[config.mk]
export PLATFORM = asap7
export DESIGN_NAME = div_seq_32
export DESIGN_NICKNAME = d
export VERILOG_FILES = /design/src/rtl/div_seq_32.sv
export SDC_FILE = /design/constraint.sdc
export NUM_CORES = 1
export LEC_CHECK = 0
export CORE_ASPECT_RATIO = 0.6
export CORE_MARGIN = 1.5
export CORE_UTILIZATION = 46
export CORNER = BC
export DETAILED_ROUTE_END_ITERATION = 6
export DONT_BUFFER_PORTS = 1
export GPL_TIMING_DRIVEN = 0
export HOLD_SLACK_MARGIN = 15.0
export PLACE_DENSITY = 0.66
export RECOVER_POWER = 50
export SLEW_MARGIN = 40
export SYNTH_ARGS = -nofsm -noshare
export SYNTH_HDL_FRONTEND = slang
export SYNTH_SLANG_ARGS = --single-unit
[constraint.sdc]
# times in ps, capacitances in fF
create_clock -name clk -period 310 [get_ports clk]
set_input_delay 31 -clock clk [delete_from_list [all_inputs] [get_ports clk]]
set_output_delay 31 -clock clk [all_outputs]
set_load 10 [all_outputs]
[src/rtl/div_seq_32.sv]
// Sequential 32-bit restoring divider (DIV/DIVU/REM/REMU), one quotient bit per cycle.
// Define DIV_SIGNED_EN to enable signed ops; otherwise op[0] is ignored and all ops are unsigned.
module div_seq_32 (
    input  logic        clk,
    input  logic        rst,
    input  logic        start,
    input  logic [1:0]  op,
    input  logic [31:0] dividend,
    input  logic [31:0] divisor,
    output logic        busy,
    output logic        valid,
    output logic [31:0] result
);

    typedef enum logic [1:0] {IDLE, CALC, FIX, DONE} state_t;

    state_t      state;
    logic [31:0] acc;       // partial remainder
    logic [31:0] quo;       // dividend bits shift out the top, quotient bits shift in the bottom
    logic [31:0] dvsr;
    logic [4:0]  cnt;
    logic        is_rem;

    logic [31:0] dend_mag;
    logic [31:0] dvsr_mag;
    logic [31:0] q_fix;
    logic [31:0] r_fix;
    logic [32:0] shifted;
    logic [32:0] diff;

    assign shifted = {acc, quo[31]};
    // acc < dvsr keeps the difference within 33-bit signed range, so bit 32 is the borrow
    assign diff    = shifted - {1'b0, dvsr};

`ifdef DIV_SIGNED_EN
    logic is_signed;
    logic neg_q;
    logic neg_r;

    assign is_signed = ~op[0];
    assign dend_mag  = (is_signed && dividend[31]) ? -dividend : dividend;
    assign dvsr_mag  = (is_signed && divisor[31])  ? -divisor  : divisor;
    assign q_fix     = neg_q ? -quo : quo;
    assign r_fix     = neg_r ? -acc : acc;

    // Divide-by-zero keeps the all-ones quotient regardless of the dividend sign
    always_ff @(posedge clk) begin
        if (rst) begin
            neg_q <= 1'b0;
            neg_r <= 1'b0;
        end else if (start && (state == IDLE || state == DONE)) begin
            neg_q <= is_signed && (dividend[31] ^ divisor[31]) && (divisor != 32'd0);
            neg_r <= is_signed && dividend[31];
        end
    end
`else
    logic unused_op0;

    assign unused_op0 = op[0];
    assign dend_mag   = dividend;
    assign dvsr_mag   = divisor;
    assign q_fix      = quo;
    assign r_fix      = acc;
`endif

    // NOTE: all sequential state uses non-blocking assignments so every register samples pre-edge values.
    always_ff @(posedge clk) begin
        if (rst) begin
            state  <= IDLE;
            busy   <= 1'b0;
            valid  <= 1'b0;
            result <= 32'd0;
            cnt    <= 5'd0;
            acc    <= 32'd0;
            quo    <= 32'd0;
            dvsr   <= 32'd0;
            is_rem <= 1'b0;
        end else begin
            valid <= 1'b0;
            case (state)
                IDLE, DONE: begin
                    if (start) begin
                        state  <= CALC;
                        busy   <= 1'b1;
                        acc    <= 32'd0;
                        quo    <= dend_mag;
                        dvsr   <= dvsr_mag;
                        is_rem <= op[1];
                        cnt    <= 5'd0;
                    end else begin
                        state <= IDLE;
                    end
                end
                CALC: begin
                    if (diff[32]) begin
                        acc <= shifted[31:0];
                        quo <= {quo[30:0], 1'b0};
                    end else begin
                        acc <= diff[31:0];
                        quo <= {quo[30:0], 1'b1};
                    end
                    cnt <= cnt + 5'd1;
                    if (cnt == 5'd31)
                        state <= FIX;
                end
                FIX: begin
                    result <= is_rem ? r_fix : q_fix;
                    valid  <= 1'b1;
                    busy   <= 1'b0;
                    state  <= DONE;
                end
                default: state <= IDLE;
            endcase
        end
    end

endmodule

# Yosys cells after proc, flatten, opt, wreduce, memory -nomap -nowiden
# Index checks and enable logic that the tools add are counted.
word_totals:
  regBits: 138
  latchBits: 0
  ramBits: 0
  romBits: 0
  input_bits: 69
  out_inout_bits: 34
  mem_count: 0
classes:
  addsub: 2
  multipliers: 0
  n_div: 0
  n_lt_le_gt_ge: 0
  eq_ne: 6
  n_shift: 0
  n_mux: 15
  bitwise_logic: 0
  n_reduce_logical: 7
ops:
  columns: ["op", "count"]
  rows:
  - ["32-bit two-way mux", 4]
  - ["32-bit case mux with 2 select lines", 2]
  - ["33-bit by 32-bit subtractor with 33-bit output", 1]
  - ["5-bit case mux with 2 select lines", 1]
  - ["2-bit case mux with 3 select lines", 1]
  - ["2-bit AND reduction", 3]
  - ["5-bit by 1-bit adder with 5-bit output, second input constant", 1]
  - ["5-bit equality test, second input constant", 1]
  - ["5-bit two-way mux", 1]
  - ["2-bit equality test, second input constant", 2]
  - ["1-bit two-way mux", 4]
  - ["2-bit inequality test, second input constant", 2]
  - ["2-bit nonzero test", 2]
  - ["2-bit by 1-bit equality test with 1-bit output, second input constant", 1]
  - ["2-bit logical NOT", 1]
  - ["2-bit two-way mux", 1]
  - ["1-bit case mux with 2 select lines", 1]
  - ["2-bit OR reduction", 1]

# Logic depth before layout (Yosys ltp)
# Gate-level depths: netlist of run 1.
logic_depth:
  depth_word: 4
  depth_mapped: 13

# Worst setup path before layout of run 1
# OpenSTA, ideal clock, no wires.
synth_path:
  kind: "reg2reg"
  from: "reg quo[31], in the netlist q_fix[31]"
  to: "reg acc[18]"
  setup_time_ps: 15.2
  t_arrival_ps: 296.3
  setup_slack_ps: -1.5
  path_stages_with_launch: 13
  period_less_slack_ps: 311.5
  cell_sequence: "DFFHQNx1 -> AND2x2 -> FAx1 -> MAJx2 -> OA211x2 -> OR2x6 -> AO221x2 -> AO211x2 -> XOR2x2 -> BUFx6f -> AO22x1 -> AO21x1 -> AND3x2"
synth_between:
  elab_chain_cells: 3
synth_rtl:
  columns: ["item", "line", "rtl"]
  rows:
  - ["start, declared", "19", "logic [31:0] quo;"]
  - ["start signal, assigned", "86", "quo <= dend_mag;"]
  - ["start signal, assigned", "97", "quo <= {quo[30:0], 1'b0};"]
  - ["start signal, assigned", "100", "quo <= {quo[30:0], 1'b1};"]
  - ["33-bit by 32-bit subtractor with 33-bit output", "33", "assign diff = shifted - {1'b0, dvsr};"]
  - ["32-bit two-way mux", "95", "if (diff[32]) begin"]
  - ["32-bit case mux with 2 select lines", "80", "case (state)"]
  - ["end signal, assigned", "96", "acc <= shifted[31:0];"]
  - ["end signal, assigned", "99", "acc <= diff[31:0];"]
  - ["end, declared", "18", "logic [31:0] acc;"]
# No other way between the ends.
# A chain may end at the register's enable or synchronous reset.

# Final worst setup path of run 1
layout_path:
  from: "reg dvsr[0]"
  to: "reg acc[18]"
layout_between:
  elab_chain_cells: 3
layout_rtl:
  columns: ["item", "line", "rtl"]
  rows:
  - ["start, declared", "20", "logic [31:0] dvsr;"]
  - ["start signal, assigned", "87", "dvsr <= dvsr_mag;"]
  - ["33-bit by 32-bit subtractor with 33-bit output", "33", null]
  - ["32-bit two-way mux", "95", null]
  - ["32-bit case mux with 2 select lines", "80", null]
# No other way between the ends.

==> impl_metrics.ini, run 1 <==
[grt]
first_global_vias = 9029
grt_overflow = 0
grt_pass1_wl_mm = 4.85
track_usage_pct = 10.1
grt_max_degree = 17

[worst_setup_path]
slowest_stage = DFFHQNx1
critPathArrivalTime_ps = 360
ff2ff_setup_slack_ps = -1
crit_path_start = dvsr[0]
path_max_fanout = 8
required_ps = 358
critPathKind = register to register
worstSetupEndpointType = register
cp-start-kind = register
critical-path-max-stage-delay_ps = 38
r2r_start = dvsr[0]
crit_chain = INVx1, AND2x2, FAx1, MAJx2, OA211x2, OR2x6, AO221x2, AO211x2, XOR2x2, BUFx6f, AO22x2, AO21x1, AND3x2

[floorplanning]
dieHeight_um = 15.8
die_w_um = 24.4
dieArea_um2 = 385
start_util_pct = 46.5
ioPinCount = 103
core_um2 = 271
num_rows = 47

[yosys]
synth_top_area_share_pct = 31.9
synthTopCellsByCount = DFFHQNx1, OA211x2, INVx1
yosysMostFrequentCell = DFFHQNx1
yosys_warnings = 1
synth_area_um2 = 126
synth-main-ff-cell = DFFHQNx1
synth_fp_nets = 1013
syn_inst = 943
async_reset_ff_share_pct = 0
synth-seq-area-share_pct = 31.9
synth_area_leaders = DFFHQNx1, OA211x2, AOI211x1
synth_cell_types = 42
ys_ff_latch = 138
yosysTopAreaCell = DFFHQNx1
syn_area_per_cell_um2 = 0.134

[sta]
finalSetupViolations = 7
drv_slew = 0
worstMarginPinSlew_ps = 68.3
finalCriticalPeriod_ps = 311
fin_crit_sh_pct = 100
setup_ws_ps = -1.44
hold_viol = 0
grt_setup_unrepaired = true
relSlewSlack_pct = 78.6
finClkSkew_ps = 7.08
fmax_mhz = 3210
tns_ps = -3.03

[status]
violations = setup timing
status = complete, but fails checks

[cells_and_area]
nets = 1265
design_area_um2 = 154
antenna_cells = 0
fillers = 1358
syn_to_final_growth_pct = 22.3
final_core_utilization_pct = 56.9
drive_gt1_share_pct = 56.2

[pwr]
clkPwrFrac_pct = 30.3
p_per_area_nw_per_um2 = 20400
intPower_uw = 2130
p_leak_uw = 0.105
p_switching_uw = 1010
irDropWorstVdd_mv = 8.60
netSwitchingFraction_pct = 32.2
combPwrFrac_pct = 41.6
p_seq_share_pct = 28.1
p_total_uw = 3150

[route]
routedWlPerCell_um = 2.48
drt-total-wl_mm = 3.23
avgViaCountPerCell = 7.77
antenna_left = 0
drtPass1Iterations = 4
drc = 0
via_count = 10100
drtIter0Drc = 250

[job]
maxCapViolations = 0

[cts]
cts_root_buf = BUFx8
cts_buffer_depth = 2
clock_latency_ps = 62
cts_sinks = 138
cts.clk_slew.worst_paths_ps = 10
cts_max_level = 4
cts_tree = done
numCtsBuffers = 17

[worst_hold_path]
min-delay-start = divisor[13]
hp-class = input pin to register

[place]
port_buffers = 0
placed_cell_area_um2 = 129
finalWeightedCongestion = 0.598
dpl.hpwl_mm = 2.32
## power groups by stage
stage	clock (uW)	sequential (uW)	combinational (uW)
2_1_floorplan	0	888	1010
3_3_place_gp	0	902	1110
3_5_place_dp	0	902	1110
4_1_cts	958	884	1280
5_1_grt	980	889	1360
6_report	953	884	1310
## per-stage QoR
stage | std cells | setup slack [ps] | hold slack, ps
global route | 1301 | -10.8 | 15.3
CTS | 1294 | -4.27 | 5.38
detailed placement | 1037 | -24.7 | 40.1
global placement | 1037 | -24.6 | 40.2
floorplan | 943 | -1.53 | 39.0
finish | 1301 | -1.44 | 16.1
## layout make-up
type                            instances  area, um^2  area share [%]
Multi-Input combinational cell        657        77.6            50.4
Sequential cell                       138        40.3            26.1
Timing Repair Buffer                  233        17.6            11.4
Clock buffer                           28        7.01            4.55
Buffer                                 64        4.96            3.22
Inverter                               84        3.69            2.39
Tap cell                               94        2.74            1.78
Clock inverter                          3       0.248           0.161
## worst max-delay path, delay by kind of cell, from the launching register on
family	cells	cell delay, ps
buf+inv	2	28
fa+ha+maj	2	45
xor+xnor	1	32
simple gates	3	57
compound gates	5	97
flops	1	38
## timing repair
| action | 4_1_cts | 5_1_grt |
|---|---|---|
| endpoints found under the setup margin | 32 | 33 |
| setup buffers | 10 | 2 |
| pin swaps | 11 | 5 |
| hold endpoints to repair | 74 | 5 |
| resized for setup | 17 | 7 |
| hold buffers | 216 | 5 |
## worst paths after layout
| kind | endpoint | cells after the start |
|---|---|---|
| setup / recovery | acc[18] | 13 |
| hold / removal | dvsr[13] | 4 |
| setup reg to reg | acc[18] | 13 |
| hold reg to reg | result[22] | 1 |
## cell usage in the layout, fill, tap and decap left out, types with 5 or more instances in the layout
cell and instances:
BUFx16f 16, BUFx3 11, OA211x2 114, XNOR2x2 39, OR2x2 42, AND3x1 15
AOI211x1 66, DFFHQNx1 137, AO32x1 25, AO221x1 6, NOR2x1 5, XOR2x2 12
INVx1 83, OA21x2 23, BUFx4f 7, AND2x2 71, MAJx2 23, BUFx2 280
XNOR2x1 26, OAI21x1 8, BUFx6f 6, AO21x1 48, NAND2x1 78, AOI21x1 6
OR3x1 11
## logic make-up (layout without fill, tap and decap cells)
| logic type | count (synthesis) | count (layout) | synth area share (%) |
|---|---|---|---|
| flops | 138 | 138 | 31.9 |
| buf+inv | 148 | 412 | 6.79 |
| fa+ha+maj | 24 | 24 | 2.56 |
| compound gates | 314 | 314 | 31.5 |
| simple gates | 242 | 242 | 17.1 |
| xor+xnor | 77 | 77 | 10.1 |
## flip-flops by register name (all words and copies together) (netlist names)
| signal | flops |
|---|---|
| acc | 32 |
| dvsr | 32 |
| q_fix | 32 |
| result | 32 |
| cnt | 5 |
| state | 2 |
| busy | 1 |
| is_rem | 1 |
| valid | 1 |
## per-layer routing
layer  wire (um)  share of wire [%]  track usage (%)
M2          1410                 44             26.7
M7             0                  0                0
M4           389                 12             3.35
M3          1330                 41             17.0
M6             0                  0                0
M5           107                3.3             2.34
(Power assumes the default switching activity.)
==> inputs of run 2 (changes only) <==
--- a/config.mk
+++ b/config.mk
@@ -6,7 +6,6 @@
 export NUM_CORES = 1
 export LEC_CHECK = 0
 export CORE_ASPECT_RATIO = 0.6
-export CORE_MARGIN = 1.5
 export CORE_UTILIZATION = 46
 export CORNER = BC
 export DETAILED_ROUTE_END_ITERATION = 6
@@ -15,6 +14,7 @@
 export HOLD_SLACK_MARGIN = 15.0
 export PLACE_DENSITY = 0.66
 export RECOVER_POWER = 50
+export SKIP_LAST_GASP = 1
 export SLEW_MARGIN = 40
 export SYNTH_ARGS = -nofsm -noshare
 export SYNTH_HDL_FRONTEND = slang
==> run 2 against run 1 <==
- the run still ends with setup timing unresolved
- clock skew rose by 0.48 ps
- hold slack improved by 0.17 ps
- global-route usage rose by 1.1 points
- highest routed layer unchanged
==> impl_metrics.ini, run 2 (synthesis results as in run 1) <==
[grt]
first_global_vias = 9061
grt_pass1_wl_mm = 4.77
grt_overflow = 0
grt_max_degree = 17
track_usage_pct = 11.2

[status]
violations = setup timing
status = complete, but fails checks

[cts]
numCtsBuffers = 17
cts_root_buf = BUFx8
clock_latency_ps = 63
cts_sinks = 138
cts_tree = done
cts_max_level = 4
cts.clk_slew.worst_paths_ps = 10
cts_buffer_depth = 2

[route]
routedWlPerCell_um = 2.41
avgViaCountPerCell = 7.72
drc = 0
drt-total-wl_mm = 3.15
drtIter0Drc = 237
antenna_left = 0
via_count = 10100
drtPass1Iterations = 4

[place]
placed_cell_area_um2 = 129
port_buffers = 0
dpl.hpwl_mm = 2.29
finalWeightedCongestion = 0.600

[sta]
finalSetupViolations = 1
setup_ws_ps = -1.11
drv_slew = 0
whs_ps = 16.3
finClkSkew_ps = 7.55
finalCriticalPeriod_ps = 311
relSlewSlack_pct = 78.7
fin_crit_sh_pct = 100
tns_ps = -1.11
worstMarginPinSlew_ps = 68.1
grt_setup_unrepaired = true
fmax_mhz = 3210
hold_viol = 0

[cells_and_area]
mostFrequentLayoutCells = BUFx2, DFFHQNx1, OA211x2
antenna_cells = 0
final_common_cell = BUFx2
final_core_utilization_pct = 57.4
design_area_um2 = 155
drive_gt1_share_pct = 56.5
nets = 1272
syn_to_final_growth_pct = 23.3

[worst_setup_path]
slowest_stage = DFFHQNx1
required_ps = 362
path_max_fanout = 6
cpMostUsedCell = OA211x2
crit_chain = INVx1, AND2x2, FAx1, MAJx2, OA211x2, OR2x6, AO221x2, AO211x2, XNOR2x1, BUFx6f, BUFx12f, OA211x2, OA21x2
worstSetupEndpointType = register
critPathArrivalTime_ps = 363
critPathKind = register to register
cp-start-kind = register
critical-path-max-stage-delay_ps = 38

[pwr]
p_leak_uw = 0.106
p_per_area_nw_per_um2 = 20500
irDropWorstVdd_mv = 9.73
p_total_uw = 3180

[floorplanning]
num_rows = 47
start_util_pct = 46.5
die_w_um = 23.4
dieHeight_um = 14.8
ioPinCount = 103
dieArea_um2 = 346
core_um2 = 271

[worst_hold_path]
hp-class = input pin to register

[job]
maxCapViolations = 0
[run 2: power breakdown]
part           leakage (uW)  switching, uW  internal [uW]
clock               0.00725            319            658
sequential           0.0225           87.0            798
combinational        0.0766            615            707
[run 2: through the flow]
step	instances	setup WS [ps]
floorplan	943	-1.53
global placement	1037	-24.5
detailed placement	1037	-25.0
CTS	1298	-4.14
global route	1309	-9.37
finish	1309	-1.11
[run 2: final timing paths]
path	cells after the start	to	startpoint	slack, ps
worst max-delay path	13	q_fix[0]	dvsr[0]	-1
worst min-delay path	4	dvsr[12]	divisor[12]	16
worst max register to register	13	q_fix[0]	dvsr[0]	-1
worst min register to register	1	result[15]	result[15]	40
[run 2: critical path, delay by kind of cell, from the launching register on]
kind	cells	cell delay, ps
flops	1	38
buf+inv	3	48
xor+xnor	1	25
simple gates	2	37
compound gates	5	108
fa+ha+maj	2	43
[run 2: area by class of cell]
| cell class | count | area [um^2] |
|---|---|---|
| clock buffer | 30 | 7.32 |
| tap | 94 | 2.74 |
| fill | 1402 | 115 |
| timing repair buffer | 240 | 17.8 |
| inverter | 84 | 3.70 |
| sequential | 138 | 40.3 |
| multi-input combinational | 657 | 78.2 |
| clock inverter | 2 | 0.175 |
| buffer | 64 | 5.13 |
[run 2: what timing repair did]
item                                    4_1_cts  5_1_grt
endpoints found under the hold margin        74        8
gates resized for setup                      23        6
pin swaps                                    15        7
endpoints found under the setup margin       33       33
cloned                                        3        0
setup buffers                                 9        1
hold buffers                                217       10
[run 2: layer usage]
layer	GRT usage [%]	part of all wire, %	vias to the layer above	wire length (um)
M7	0	0	-	0
M6	0	0	0	0
M5	1.98	2.5	0	78
M4	4.03	12	85	375
M3	18.9	41	646	1300
M2	29.9	44	5557	1400
M1	-	-	3814	-
